**src/rtl/gen_sim_play_if.sv**
```systemverilog
// ---------------------------------------------------------------------------
// gen_sim_play_if
// AXI-Stream style queue-word channel feeding the generator simulator.
//
// Signals:
//   tdata  [DW-1:0]  queue word (payload + length + mode flag)
//   tvalid           producer has a word this cycle
//   tready           consumer can accept a word this cycle
//
// Modports:
//   master  producer side (drives tdata/tvalid, reads tready)
//   slave   consumer side (reads tdata/tvalid, drives tready)
// ---------------------------------------------------------------------------
interface gen_sim_play_if #(
    parameter int DW = 160
);
    logic [DW-1:0] tdata;
    logic          tvalid;
    logic          tready;

    modport master (output tdata, output tvalid, input  tready);
    modport slave  (input  tdata, input  tvalid, output tready);
endinterface

```
**src/rtl/gen_sim_play.sv**
```systemverilog
// ---------------------------------------------------------------------------
// gen_sim_play
// Cycle-accurate stand-in for a signal generator behind the tProc queue.
// Each accepted queue word is played on dout for len samples, where
// len = tdata[NW-1:0] (0 plays as 1). tdata[MODE_BIT] selects periodic
// (repeat the period until a new word arrives at a period boundary) or
// non-periodic (play once, then go idle with dout cleared).
//
// Parameters:
//   DW        queue word / dout width
//   NW        length field width (also the sample counter width)
//   MODE_BIT  bit index of the mode flag, NW <= MODE_BIT < DW
//
// Ports:
//   clk          system clock
//   rstn         asynchronous active-low reset
//   s_axis       queue word input channel (gen_sim_play_if.slave)
//   dout         word being played, zero when idle
//   dout_valid   dout carries a playing word
//   dout_last    final sample of the current period
//   busy         block is in PLAY
//   underflow_cnt, underflow   (only with GEN_SIM_PLAY_UNDERFLOW_EN)
//                saturating count / 1-cycle pulse of non-periodic words
//                that finished with no successor waiting
//
// Optional feature macro: GEN_SIM_PLAY_UNDERFLOW_EN
// ---------------------------------------------------------------------------
module gen_sim_play #(
    parameter int DW       = 160,
    parameter int NW       = 16,
    parameter int MODE_BIT = 16
) (
    input  logic          clk,
    input  logic          rstn,
    gen_sim_play_if.slave s_axis,
    output logic [DW-1:0] dout,
    output logic          dout_valid,
    output logic          dout_last,
`ifdef GEN_SIM_PLAY_UNDERFLOW_EN
    output logic [15:0]   underflow_cnt,
    output logic          underflow,
`endif
    output logic          busy
);

    if (MODE_BIT < NW || MODE_BIT >= DW) begin : g_param_check
        $error("gen_sim_play: MODE_BIT must satisfy NW <= MODE_BIT < DW");
    end

    typedef enum logic {
        S_IDLE = 1'b0,
        S_PLAY = 1'b1
    } state_t;

    localparam logic [NW-1:0] L_ONE = {{(NW-1){1'b0}}, 1'b1};

    state_t        r_state;
    logic [NW-1:0] r_cnt;
    logic [NW-1:0] r_len;
    logic          r_mode;
    logic [DW-1:0] r_dout;
    logic          r_dout_valid;
`ifdef GEN_SIM_PLAY_UNDERFLOW_EN
    logic [15:0]   r_underflow_cnt;
    logic          r_underflow;
`endif

    logic          w_cnt_zero;
    logic          w_xfer;
    logic [NW-1:0] w_len;

    assign w_cnt_zero = (r_cnt == '0);

    // tready is a function of registered state only, so an upstream that
    // derives tvalid from tready can never close a combinational loop.
    assign s_axis.tready = (r_state == S_IDLE) || w_cnt_zero;
    assign w_xfer        = s_axis.tvalid && s_axis.tready;

    // A zero length field still plays one sample.
    assign w_len = (s_axis.tdata[NW-1:0] == '0) ? L_ONE : s_axis.tdata[NW-1:0];

    // NOTE: all state below uses non-blocking assignments so every register
    // samples the pre-edge values; blocking here would create order-dependent
    // simulation and mismatch synthesis.
    always_ff @(posedge clk or negedge rstn) begin
        if (!rstn) begin
            r_state      <= S_IDLE;
            r_cnt        <= '0;
            r_len        <= '0;
            r_mode       <= 1'b0;
            r_dout       <= '0;
            r_dout_valid <= 1'b0;
`ifdef GEN_SIM_PLAY_UNDERFLOW_EN
            r_underflow_cnt <= '0;
            r_underflow     <= 1'b0;
`endif
        end else begin
`ifdef GEN_SIM_PLAY_UNDERFLOW_EN
            r_underflow <= 1'b0;
`endif
            if (w_xfer) begin
                // Load a new word: from IDLE or gapless at a period boundary.
                r_state      <= S_PLAY;
                r_dout       <= s_axis.tdata;
                r_len        <= w_len;
                r_mode       <= s_axis.tdata[MODE_BIT];
                r_cnt        <= w_len - L_ONE;
                r_dout_valid <= 1'b1;
            end else if (r_state == S_PLAY) begin
                if (!w_cnt_zero) begin
                    r_cnt <= r_cnt - L_ONE;
                end else if (r_mode) begin
                    // Periodic: restart the period with no gap.
                    r_cnt <= r_len - L_ONE;
                end else begin
                    r_state      <= S_IDLE;
                    r_dout       <= '0;
                    r_dout_valid <= 1'b0;
`ifdef GEN_SIM_PLAY_UNDERFLOW_EN
                    r_underflow <= 1'b1;
                    if (r_underflow_cnt != 16'hFFFF) begin
                        r_underflow_cnt <= r_underflow_cnt + 16'd1;
                    end
`endif
                end
            end
        end
    end

    assign dout       = r_dout;
    assign dout_valid = r_dout_valid;
    assign busy       = (r_state == S_PLAY);
    assign dout_last  = (r_state == S_PLAY) && w_cnt_zero;
`ifdef GEN_SIM_PLAY_UNDERFLOW_EN
    assign underflow_cnt = r_underflow_cnt;
    assign underflow     = r_underflow;
`endif

endmodule

```
**src/flat_wrapper.sv**
```systemverilog
// flat-port wrapper written by rule: the top's interface ports become plain ports
module gen_sim_play_flat 
#(
    parameter int DW       = 160,
    parameter int NW       = 16,
    parameter int MODE_BIT = 16
)
  (clk, rstn, dout, dout_valid, dout_last, busy, s_axis_tdata, s_axis_tvalid, s_axis_tready);
  gen_sim_play_if #(.DW(DW)) s_axis_i ();
  input  logic clk;
  input  logic rstn;
  output logic [DW-1:0] dout;
  output logic dout_valid;
  output logic dout_last;
  output logic busy;
  input wire logic [$bits(s_axis_i.tdata)-1:0] s_axis_tdata;
  input wire logic [$bits(s_axis_i.tvalid)-1:0] s_axis_tvalid;
  output wire logic [$bits(s_axis_i.tready)-1:0] s_axis_tready;
  assign s_axis_i.tdata = s_axis_tdata;
  assign s_axis_i.tvalid = s_axis_tvalid;
  assign s_axis_tready = s_axis_i.tready;
  gen_sim_play #(.DW(DW), .NW(NW), .MODE_BIT(MODE_BIT)) u_core (.clk(clk), .rstn(rstn), .s_axis(s_axis_i), .dout(dout), .dout_valid(dout_valid), .dout_last(dout_last), .busy(busy));
endmodule
```
**config.mk**
```make
export PLATFORM = asap7
export DESIGN_NAME = gen_sim_play_flat
export DESIGN_NICKNAME = d
export VERILOG_FILES = /design/src/rtl/gen_sim_play_if.sv /design/src/rtl/gen_sim_play.sv /design/src/flat_wrapper.sv
export SDC_FILE = /design/constraint.sdc
export NUM_CORES = 1
export LEC_CHECK = 0
export ABC_AREA = 1
export BUFFER_PORTS_ARGS = -buffer_cell BUFx2_ASAP7_75t_R
export CORE_MARGIN = 2
export CORE_UTILIZATION = 45
export CORNER = TC
export CTS_CLUSTER_DIAMETER = 8
export DETAILED_ROUTE_END_ITERATION = 16
export GPL_TIMING_DRIVEN = 0
export HOLD_SLACK_MARGIN = 12.0
export PLACE_DENSITY = 0.76
export SLEW_MARGIN = 15
export SYNTH_ARGS = -nofsm -noshare
export SYNTH_HDL_FRONTEND = slang
export SYNTH_SLANG_ARGS = --single-unit
```
**constraint.sdc**
```tcl
# times in ps, capacitances in fF
create_clock -name clk -period 405 [get_ports clk]
set_clock_uncertainty 15 [all_clocks]
set_input_delay 20.25 -clock clk [delete_from_list [all_inputs] [get_ports clk]]
set_output_delay 20.25 -clock clk [all_outputs]
set_load 3 [all_outputs]
```
# Yosys cells after proc, flatten, opt, wreduce, memory -nomap -nowiden

Cells that the tools add are included.

Register bits after elaboration: 195
Bits of input ports: 163
Word-level logic and storage cells: 38

Add/sub/neg operators: 3
Equal/unequal tests: 2
Multiplexer cells: 17
Bitwise gates (word level): 1
Reductions and logical operators: 9

Operators by type and width:

| operator                                                                | count |
|---|---|
| 160-bit 2-to-1 mux                                                      | 4 |
| 16-bit 2-to-1 mux                                                       | 5 |
| 16-bit by 1-bit subtractor with 16-bit output, second input constant    | 3 |
| 16-bit logical NOT                                                      | 2 |
| 1-bit 2-to-1 mux                                                        | 8 |
| 2-bit nonzero test                                                      | 2 |
| 3-bit by 2-bit inequality test with 1-bit output, second input constant | 1 |
| 3-bit AND reduction                                                     | 1 |
| 1-bit logical AND                                                       | 2 |
| 2-bit inequality test, second input constant                            | 1 |
| 2-bit AND reduction                                                     | 1 |
| 1-bit logical OR                                                        | 1 |
| 1-bit NOT                                                               | 1 |

# Logic depth before layout (Yosys ltp)

Gate-level depths: netlist of run 1.

Depth after elaboration: 5
Mapped depth: 15

# Worst setup path after synthesis of run 1

No wires, ideal clock.

Path type: reg2reg
From: register u_core.r_cnt[4]
To: register u_core.r_cnt[14]
Library setup time: 27.3 ps
Data arrival time: 331.8 ps
Data required time: 362.7 ps
Slack: 30.9 ps
Cell stages (with the launch flop): 16
Path buffers: 2
Cells stage by stage: DFFASRHQNx1 NAND2x2 NOR2x2 NAND2x2 OAI21x1 BUFx6f BUFx12f NAND3x2 OAI21x1 NOR2x2 NAND2x2 NOR2x1 INVx1 OAI21x1 NAND2x1 AOI21x1

Longest elaborated chain between the ends: 5
Elaborated cells between the ends (all ways): 10
Classes of those cells: add/sub: 1; eq/ne: 1; mux: 3; reduce/logical: 5

Ends and longest elaborated chain:

| item                                                                                  | line                | RTL |
|---|---|---|
| start, declared                                                                       | gen_sim_play.sv:58  | `logic [NW-1:0] r_cnt;` |
| start signal, assigned                                                                | gen_sim_play.sv:107 | `r_cnt <= w_len - L_ONE;` |
| start signal, assigned                                                                | gen_sim_play.sv:111 | `r_cnt <= r_cnt - L_ONE;` |
| start signal, assigned                                                                | gen_sim_play.sv:114 | `r_cnt <= r_len - L_ONE;` |
| branches (longest 5 deep; another with 16-bit by 1-bit subtractor with 16-bit output) | -                   |  |

Parallel ways; which one is timed is not known. The select of a mux whose other input is x is not followed.
A chain may end at the register's enable or synchronous reset.

# Worst setup path after layout of run 1

From: register u_core.r_cnt[9]
To: register u_core.r_cnt[14]

The elaborated chain is that of the path after synthesis.

==> flow_summary.toml, run 1 <==
[outcome]
status = "finished, violations left"
violations = "negative hold slack"

[setup_path]
critPathCaptureType = "flop"
start_kind = "flop"
timing.rr.end = "u_core.r_cnt[14]"
path_cells = "NAND2x2 -> NOR2x1 -> AND2x2 -> NAND2x2 -> AOI21x1 -> BUFx3 -> OAI21x1 -> NOR2x1 -> NAND2x1 -> NOR2x1 -> NAND3x1 -> NAND2x1 -> AOI21x1"
path_common_cell = "NOR2x1"
slowest_delay_ps = 73
reg2reg_depth = 13
path_max_fanout = 10
cpLargestDelayFamily = "simple AND/OR/NAND/NOR gates"
critical_path_class = "reg2reg"
r2r_slack_ps = 11
cp.buffers_inverters = 1
slowest_stage = "DFFASRHQNx1"
arrival_ps = 445
r2r_start = "u_core.r_cnt[9]"
required_ps = 456

[die]
die-area_sq_um = 439.9
dieWidth_um = 20.97
core_area_sq_um = 282.9
start_util_pct = 45.83
top_level_ports = 327
die_y_um = 20.97
rows = 62

[power_and_ir_drop]
pwr_density_cell_mw_per_mm2 = 6934
peakVddDrop_mv = 2.990
p_leak_uw = 0.1676

[placed_design]
gp_routability_congestion = 0.5909
place_inst = 1491
place_ws_ps = -15.36
io_buffers = 325
dp_hpwl_um = 3017

[cts]
clkSinkCount = 195
path_clk_slew_ps = 20
cts_buffer_depth = 2
cts-buffers-inserted = 17
insertion_delay_ps = 88
cts-root-buf = "BUFx4"
cts_tree = "done"
ctsHtreeMaxLevel = 4

[sta]
fin_ws_ps = 10.67
holdWs_ps = -26.47
hold_violations = 43
maxSlewViolCount = 0
setup_viol = 0
timing.fmax_mhz = 2536
worst_slew_pin_slew_ps = 120.0
relSlewSlack_pct = 62.50
period_share_pct = 97.36
fin_setup_tns_ps = 0
rsz0062_at_grt = "true"
min_period_ps = 394.3

[finish]
layout_commonest_cell = "BUFx2"
fin_cells = 2217
layout_common_cells = "BUFx2 (1057), INVx1 (223), DFFASRHQNx1 (195), TIEHIx1 (195), AO32x1 (144)"
nets = 2243
layout-drive-gt1-share_pct = 55.47
areaGrowthSynthToFinish_pct = 72.09
diodes = 0

[route]
route.detailed.drc = 0
firstDrtPassIters = 4
drt_wl_total_um = 5857
ant_nets = 0
vias = 15520
viasPerCell = 7.000
wl_per_cell_um = 2.642
drt_iter0_drc = 413

[grt]
grt_overflow_total = 0
grt_pass1_vias = 11440
grt_pass1_wl_um = 6567
grt_max_degree = 70
grtUsageTotal_pct = 11.98

[logic_synthesis]
ys.warnings.count = 1
yosysUniqueCellTypes = 23
avgSynthCellArea_sq_um = 0.1534
ys_ff_latch = 195
syn_inst = 845
synth_area_sq_um = 129.7
ys_seq_area_share_pct = 57.01

[min_path]
holdPathStages = 4
hold_path.class = "in2reg"
worstHoldStart = "s_axis_tdata[61]"
min_to = "u_core.dout[61]"

[run]
drv_cap = 0
## registers in the layout (all words and copies together), names as in the netlist
name	count
u_core.busy	1
u_core.dout	160
u_core.dout_valid	1
u_core.r_cnt	16
u_core.r_len	16
u_core.r_mode	1
## per-stage QoR
step	utilization, %	total power [uW]	cell area [sq um]
floorplan	-	831.3	138.1
global placement	58.48	945.6	165.5
detailed placement	58.97	954.7	166.8
CTS	68.89	1444	194.9
global route	78.86	1583	223.1
finish	78.86	1547	223.1
## cell families after synthesis
group	count (synthesis)	share of synthesized area (%)
flops	195	57.01
buf+inv	286	11.38
compound gates	241	20.71
xor+xnor	5	0.6410
other cells	1	0.03373
simple gates	117	10.22
## Yosys cell counts
cell type,instances,share of area (%)
BUFx12f,1,0.20
XOR2x2,3,0.37
BUFx2,53,3.0
NAND2x2,11,1.2
NAND3x1,13,1.6
AO32x1,144,13
NOR2x2,7,0.79
NOR2x1,37,2.5
INVx2,3,0.13
DFFASRHQNx1,195,57
AND3x1,3,0.20
INVx1,223,7.5
AND2x2,16,1.1
AOI22x1,2,0.22
TIEHIx1,1,0.034
AOI21x1,27,2.4
OAI21x1,23,2.1
XOR2x1,2,0.27
NAND2x1,25,1.7
BUFx6f,3,0.34
BUFx3,3,0.20
NAND3x2,5,1.1
AO21x1,45,3.0
## what timing repair did
| item | in CTS | in global routing |
|---|---|---|
| cloned | 0 | 2 |
| setup endpoints to repair | 91 | 48 |
| hold endpoints to repair | 388 | 193 |
| hold buffers | 308 | 371 |
| setup buffers | 7 | 8 |
| resized for setup | 1 | 5 |
| pin swaps | 0 | 2 |
## where the power goes
part / switching (uW) / internal [uW]
Combinational: 317 / 273
Clock: 221 / 211
Sequential: 36.8 / 489
Total: 575 / 973
## tightest hold or removal path, stage by stage
cell and delay [ps]:
BUFx2 15, BUFx2 17, BUFx2 17, AO32x1 23
## metal layers
| layer | up-vias | part of all wire [%] | wire length, um | global-route usage, % |
|---|---|---|---|---|
| M5 | 10 | 8.1 | 473 | 4.510 |
| M7 | - | 0.068 | 4 | 0 |
| M6 | 6 | 0.017 | 1 | 0 |
| M1 | 5079 | - | - | - |
| M2 | 7639 | 24 | 1422 | 24.13 |
| M4 | 447 | 18 | 1060 | 4.404 |
| M3 | 2338 | 49 | 2895 | 25.49 |
## area by class of cell
type | count | area [sq um]
multi-input combinational | 363 | 41.20
buffer | 58 | 4.724
tie | 195 | 8.529
fill | 944 | 59.81
timing repair buffer | 1024 | 76.14
clock buffer | 22 | 3.966
inverter | 226 | 9.929
tap | 124 | 3.616
sequential | 195 | 73.92
clock inverter | 10 | 1.108
## how the worst max path moves through the flow
| stage | start | to | depth (start not counted) |
|---|---|---|---|
| after CTS | u_core.r_cnt[12] | s_axis_tready | 8 |
| after global placement | u_core.r_cnt[10] | u_core.dout[95] | 10 |
| final | u_core.r_cnt[9] | u_core.r_cnt[14] | 13 |
| after detailed placement | u_core.r_cnt[10] | u_core.dout[95] | 10 |
| after floorplan | u_core.r_cnt[4] | u_core.r_cnt[14] | 15 |
| after global routing | u_core.r_cnt[13] | u_core.r_cnt[10] | 12 |
No activity file was read; power rests on OpenSTA's default activity.
==> run 2, diff against run 1 <==
--- a/config.mk
+++ b/config.mk
@@ -5,7 +5,6 @@
 export SDC_FILE = /design/constraint.sdc
 export NUM_CORES = 1
 export LEC_CHECK = 0
-export ABC_AREA = 1
 export BUFFER_PORTS_ARGS = -buffer_cell BUFx2_ASAP7_75t_R
 export CORE_MARGIN = 2
 export CORE_UTILIZATION = 45
==> run 2 against run 1 <==
  * The flow still finishes with violations (negative hold slack)
  * Highest routed layer unchanged
  * Synthesized cell count is 3.1% higher
  * Register-to-register slack worse by 3 ps
  * Cell count is 1.7% higher
  * Via count rose by 6.8%
  * Sequential share of layout area down 1.1 points
  * Global-route usage rose by 0.080 points
  * Final area grew 3.4%
  * Synthesized area rose by 4.6%
  * Clock power up 8.8%
  * Die area grew 3.7%
  * Hold slack improved by 3.3 ps
  * Sequential cell count is the same
==> flow_summary.toml, run 2 <==
[outcome]
status = "finished, violations left"
violations = "negative hold slack"

[cts]
ctsHtreeMaxLevel = 4
cts_buffer_depth = 2
cts-buffers-inserted = 17
clkSinkCount = 195
path_clk_slew_ps = 22
cts-root-buf = "BUFx4"
cts_tree = "done"
insertion_delay_ps = 88

[logic_synthesis]
avgSynthCellArea_sq_um = 0.1557
synth.top_cell.area_share_pct = 54.50
synth-compound-area-share_pct = 22.83
ys.warnings.count = 1
synthAdderAreaFrac_pct = 0
yosysTopAreaCell = "DFFASRHQNx1"
synth_most_common_cell = "DFFASRHQNx1"
syn_inst = 871
synth_xor_area_share_pct = 0.2473
yosysUniqueCellTypes = 36
async_reset_ff_share_pct = 100.0
ys_ff_latch = 195
synth_common_cells = "DFFASRHQNx1 (195), INVx1 (193), AO32x1 (159)"
yosys.area_share.simple_pct = 11.74
synthFlopType = "DFFASRHQNx1"
netlist_top_cells_area = "DFFASRHQNx1 (55%), AO32x1 (14%), INVx1 (6.2%), OA31x2 (3.5%), BUFx2 (3.3%)"
synth_comb_area_leader = "compound AO/OA/AOI/OAI gates"
synth_area_sq_um = 135.6
ys_seq_area_share_pct = 54.50

[setup_path]
start_kind = "flop"
arrival_ps = 460
slowest_stage = "DFFASRHQNx1"
path_max_fanout = 10
r2r_slack_ps = 8
critPathCaptureType = "flop"
required_ps = 468
slowest_delay_ps = 70
path_cells = "AND4x2 -> NAND2x2 -> BUFx3 -> OR3x1 -> NOR2x1 -> NOR2x2 -> BUFx4f -> BUFx2 -> AO32x1"
critical_path_class = "reg2reg"

[sta]
maxSlewViolCount = 0
hold_violations = 48
setup_viol = 0
min_period_ps = 397.4
worst_slew_pin_slew_ps = 162.2
timing.fmax_mhz = 2516
rsz0062_at_grt = "false"
period_share_pct = 98.13
relSlewSlack_pct = 49.32
holdWs_ps = -23.19

[power_and_ir_drop]
combPwrFrac_pct = 32.4
p_leak_uw = 0.1739
power_switching_uw = 500.3
p_int_uw = 939.6
p_sw_share_pct = 34.74
p_seq_share_pct = 35.0
p_clk_share_pct = 32.6
pwr_density_cell_mw_per_mm2 = 6239
peakVddDrop_mv = 3.838
p_total_uw = 1440

[die]
dieWidth_um = 21.36
core_area_sq_um = 293.9
rows = 63
die-area_sq_um = 456.3
start_util_pct = 46.14
top_level_ports = 327
die_y_um = 21.36

[grt]
grt_pass1_wl_um = 6984
grtUsageTotal_pct = 12.06
grt_overflow_total = 0
grt_pass1_vias = 12210
grt_max_degree = 65

[finish]
diodes = 0
multi_input_area_sq_um = 47.30
areaGrowthSynthToFinish_pct = 70.19
fin_area_sq_um = 230.8
regArea_sq_um = 73.92
largest_reg_flops = 160
layout_common_cells = "BUFx2 (1073), DFFASRHQNx1 (195), TIEHIx1 (195), INVx1 (192), AO32x1 (159)"
layout-drive-gt1-share_pct = 58.48
layout_commonest_cell = "BUFx2"
nets = 2279
fill_cells = 963

[placed_design]
io_buffers = 325
gp_routability_congestion = 0.6180
postPlaceCellArea_sq_um = 172.9
dp_hpwl_um = 3189

[route]
route.detailed.drc = 0
wl_per_cell_um = 2.769
firstDrtPassIters = 5
drt_wl_total_um = 6245
vias = 16580
drt_iter0_drc = 609
viasPerCell = 7.353
ant_nets = 0

[run]
drv_cap = 0

[min_path]
hold_path.class = "in2reg"
==> run 2: power groups by stage <==
stage | clock (uW) | combinational (uW) | sequential, uW
2_1_floorplan | 0 | 194 | 509
3_3_place_gp | 0 | 299 | 514
3_5_place_dp | 0 | 306 | 513
4_1_cts | 460 | 375 | 500
5_1_grt | 480 | 478 | 506
6_report | 470 | 466 | 505
==> run 2: path summary, 6_finish.rpt <==
check | start | end | cells after the start
max in group asynchronous | rstn | u_core.dout[53] | 8
setup reg to reg | u_core.r_cnt[15] | u_core.dout[34] | 9
hold reg to reg | u_core.dout_valid | u_core.dout_valid | 1
setup / recovery | u_core.r_cnt[15] | u_core.dout[34] | 9
hold / removal | s_axis_tdata[24] | u_core.dout[24] | 4
min in group asynchronous | rstn | u_core.dout[158] | 6
==> run 2: cells by family (layout without fill, tap and decap cells) <==
family	Yosys count	count (layout)
AO/OA/AOI/OAI	244	244
XOR/XNOR	2	2
buffers and inverters	269	1333
flip-flops	195	195
other	1	195
AND/OR/NAND/NOR	160	160
==> run 2: worst max-delay path, delay by kind of cell, from the launching register on <==
kind,cells,cell delay (ps)
DFF,1,70
AOI/OAI and AO/OA,1,39
and+or+nand+nor,5,156
buffers and inverters,3,102
==> run 2: through the flow <==
step	TNS [ps]	std cells	setup slack [ps]	utilization (%)
6_report	0	2255	7.590	78.53
5_1_grt	0	2255	0.8676	78.53
4_1_cts	0	1878	2.081	69.12
3_5_place_dp	-0.05740	1519	-0.05740	58.81
3_3_place_gp	-0.5289	1516	-0.4948	58.34
2_1_floorplan	0	1065	38.31	-
==> run 2: repair_timing <==
item,CTS,global route
hold buffers,314,377
setup endpoints to repair,102,101
setup buffers,14,0
hold endpoints to repair,325,185
pin swaps,1,1
gates resized for setup,6,6
==> run 2: area by class of cell <==
type | count | area share [%]
Buffer | 74 | 2.615
Tap cell | 126 | 1.592
Clock inverter | 11 | 0.9033
Tie cell | 195 | 3.695
Clock buffer | 21 | 1.756
Multi-Input combinational cell | 406 | 20.49
Timing Repair Buffer | 1033 | 33.23
Sequential cell | 195 | 32.03
Inverter | 194 | 3.695
==> run 2: layer usage <==
metal | track usage, % | up-vias | wire length (um)
M6 | 0.1606 | 2 | 14
M5 | 4.579 | 10 | 454
M7 | 0 | - | 5
M3 | 25.04 | 2321 | 3224
M1 | - | 5402 | -
M4 | 6.621 | 400 | 1071
M2 | 22.74 | 8447 | 1474
==> run 3, diff against run 2 <==
==> constraint.sdc (replaced) <==
# times in ps, capacitances in fF
create_clock -name clk -period 420 [get_ports clk]
set_clock_uncertainty 15 [all_clocks]
set_input_delay 21 -clock clk [delete_from_list [all_inputs] [get_ports clk]]
set_output_delay 21 -clock clk [all_outputs]
set_load 3 [all_outputs]
==> run 3 against run 2 <==
  * The run still ends with negative hold slack unresolved
  * Sequential share of layout area about the same
  * Global-route usage is the same
  * Non-clock buffer count shrank 1
==> flow_summary.toml, run 3 (synthesis gave the netlist of run 2 again) <==
[power_and_ir_drop]
p_total_uw = 1388
pwr_density_cell_mw_per_mm2 = 6019
peakVddDrop_mv = 3.745
p_leak_uw = 0.1730

[setup_path]
start_kind = "flop"
timing.rr.end = "u_core.dout[52]"
slowest_delay_ps = 70
r2r_slack_ps = 6
required_ps = 484
path_max_fanout = 10
r2r_start = "u_core.r_cnt[15]"
reg2reg_depth = 9
arrival_ps = 478
startpoint = "u_core.r_cnt[15]"
cp.buffers_inverters = 3
path_cells = "AND4x2 -> NAND2x2 -> BUFx3 -> OR3x1 -> NOR2x1 -> NOR2x1 -> BUFx3 -> BUFx2 -> AO32x1"
slowest_stage = "DFFASRHQNx1"
cpLargestDelayFamily = "simple AND/OR/NAND/NOR gates"
critical_path_class = "reg2reg"
critPathCaptureType = "flop"

[finish]
diodes = 0
layout_commonest_cell = "BUFx2"
areaGrowthSynthToFinish_pct = 69.97
nets = 2278
layout-drive-gt1-share_pct = 58.41
layout_common_cells = "BUFx2 (1074), DFFASRHQNx1 (195), TIEHIx1 (195), INVx1 (192), AO32x1 (159)"
largest_reg_flops = 160

[route]
dr_wl_m3_um = 3163
firstDrtPassIters = 6
drt_iter0_drc = 683
route.detailed.drc = 0
drt_wl_total_um = 6225
vias = 16390
wl_m4_um = 1126
wl_m2_um = 1476
wl_per_cell_um = 2.762
viasPerCell = 7.272
ant_nets = 0

[sta]
setup_viol = 0
timing.fmax_mhz = 2416
relSlewSlack_pct = 50.89
maxSlewViolCount = 0
fin_setup_tns_ps = 0
holdWs_ps = -23.93
period_share_pct = 98.55
worst_slew_pin_slew_ps = 157.2
hold_violations = 48
min_period_ps = 413.9

[grt]
gr-usage-m2_pct = 22.74
use_m3_pct = 25.04
grt_pass1_vias = 12210
top_usage_layer = "M3"
grt_overflow_total = 0
grt_max_degree = 65
grtUsageTotal_pct = 12.06
grt_pass1_wl_um = 6984
use_m4_pct = 6.621

[die]
dieWidth_um = 21.36
start_util_pct = 46.14
top_level_ports = 327
core_area_sq_um = 293.9
rows = 63
die-area_sq_um = 456.3
die_y_um = 21.36

[cts]
clkSinkCount = 195
path_clk_slew_ps = 19
cts_tree = "done"
cts-buffers-inserted = 17
insertion_delay_ps = 89
ctsHtreeMaxLevel = 4
cts-root-buf = "BUFx4"
cts_buffer_depth = 2

[min_path]
hold_path.class = "in2reg"
worstHoldStart = "s_axis_tdata[22]"
min_to = "u_core.dout[22]"
holdPathStages = 4

[placed_design]
dp_hpwl_um = 3189
gp_routability_congestion = 0.6180
io_buffers = 325

[outcome]
violations = "negative hold slack"
status = "finished, violations left"

[run]
drv_cap = 0
==> run 3: changes by cell type in the layout (fill, tap and decap cells not counted) <==
cell	change
NOR2x2	-1
INVx2	+1
INVx3	-1
NOR2x1	+1
BUFx2	+1
BUFx6f	-2
==> run 3: cell type report <==
class	count	area, sq um
fill	953	63.41
tie	195	8.529
clock buffer	21	4.053
sequential	195	73.92
buffer	73	5.832
tap	126	3.674
inverter	194	8.515
clock inverter	11	2.085
timing repair buffer	1033	76.68
multi-input combinational	406	47.24
==> run 3: routing by layer <==
layer / up-vias / part of all wire (%)
M1: 5400 / -
M2: 8304 / 24
M3: 2295 / 51
M4: 385 / 18
M5: 6 / 7.3
M6: 2 / 0
M7: - / 0.064
==> run 3: through the flow <==
stage	util [%]	instance area (sq um)	hold WS, ps	worst slack (ps)	std cells
after floorplan	-	144.1	-15.16	53.31	1065
after global placement	58.34	171.5	33.49	14.51	1516
after detailed placement	58.81	172.9	8.281	14.94	1519
after CTS	69.11	203.1	-59.50	10.59	1878
after global routing	78.43	230.5	-27.90	-1.680	2254
final	78.43	230.5	-23.93	6.085	2254
==> run 3: how the worst max path moves through the flow <==
stage,endpoint,slack [ps],depth (start not counted)
finish,u_core.dout[52],6,9
global route,u_core.dout[39],-2,9
global placement,u_core.dout[30],15,9
detailed placement,u_core.dout[68],15,9
floorplan,u_core.r_cnt[11],53,9
CTS,s_axis_tready,11,7
==> run 3: worst register-to-register path: cells and delay by family, from the launching register on <==
| family | cells | stage delay, ps |
|---|---|---|
| AND/OR/NAND/NOR | 5 | 166 |
| AO/OA/AOI/OAI | 1 | 39 |
| buffers and inverters | 3 | 116 |
| flip-flops | 1 | 70 |
==> run 3: what timing repair did <==
action	CTS	global route
setup buffers	14	0
pin swaps	1	0
setup endpoints to repair	1	1
hold endpoints to repair	325	184
hold buffers	314	377
resized for setup	5	1
==> run 3: report_power, final <==
part	internal (uW)	switching [uW]	total (uW)
logic	227	221	449
registers	461	24.6	486
clock network	218	235	453
total	906	481	1390
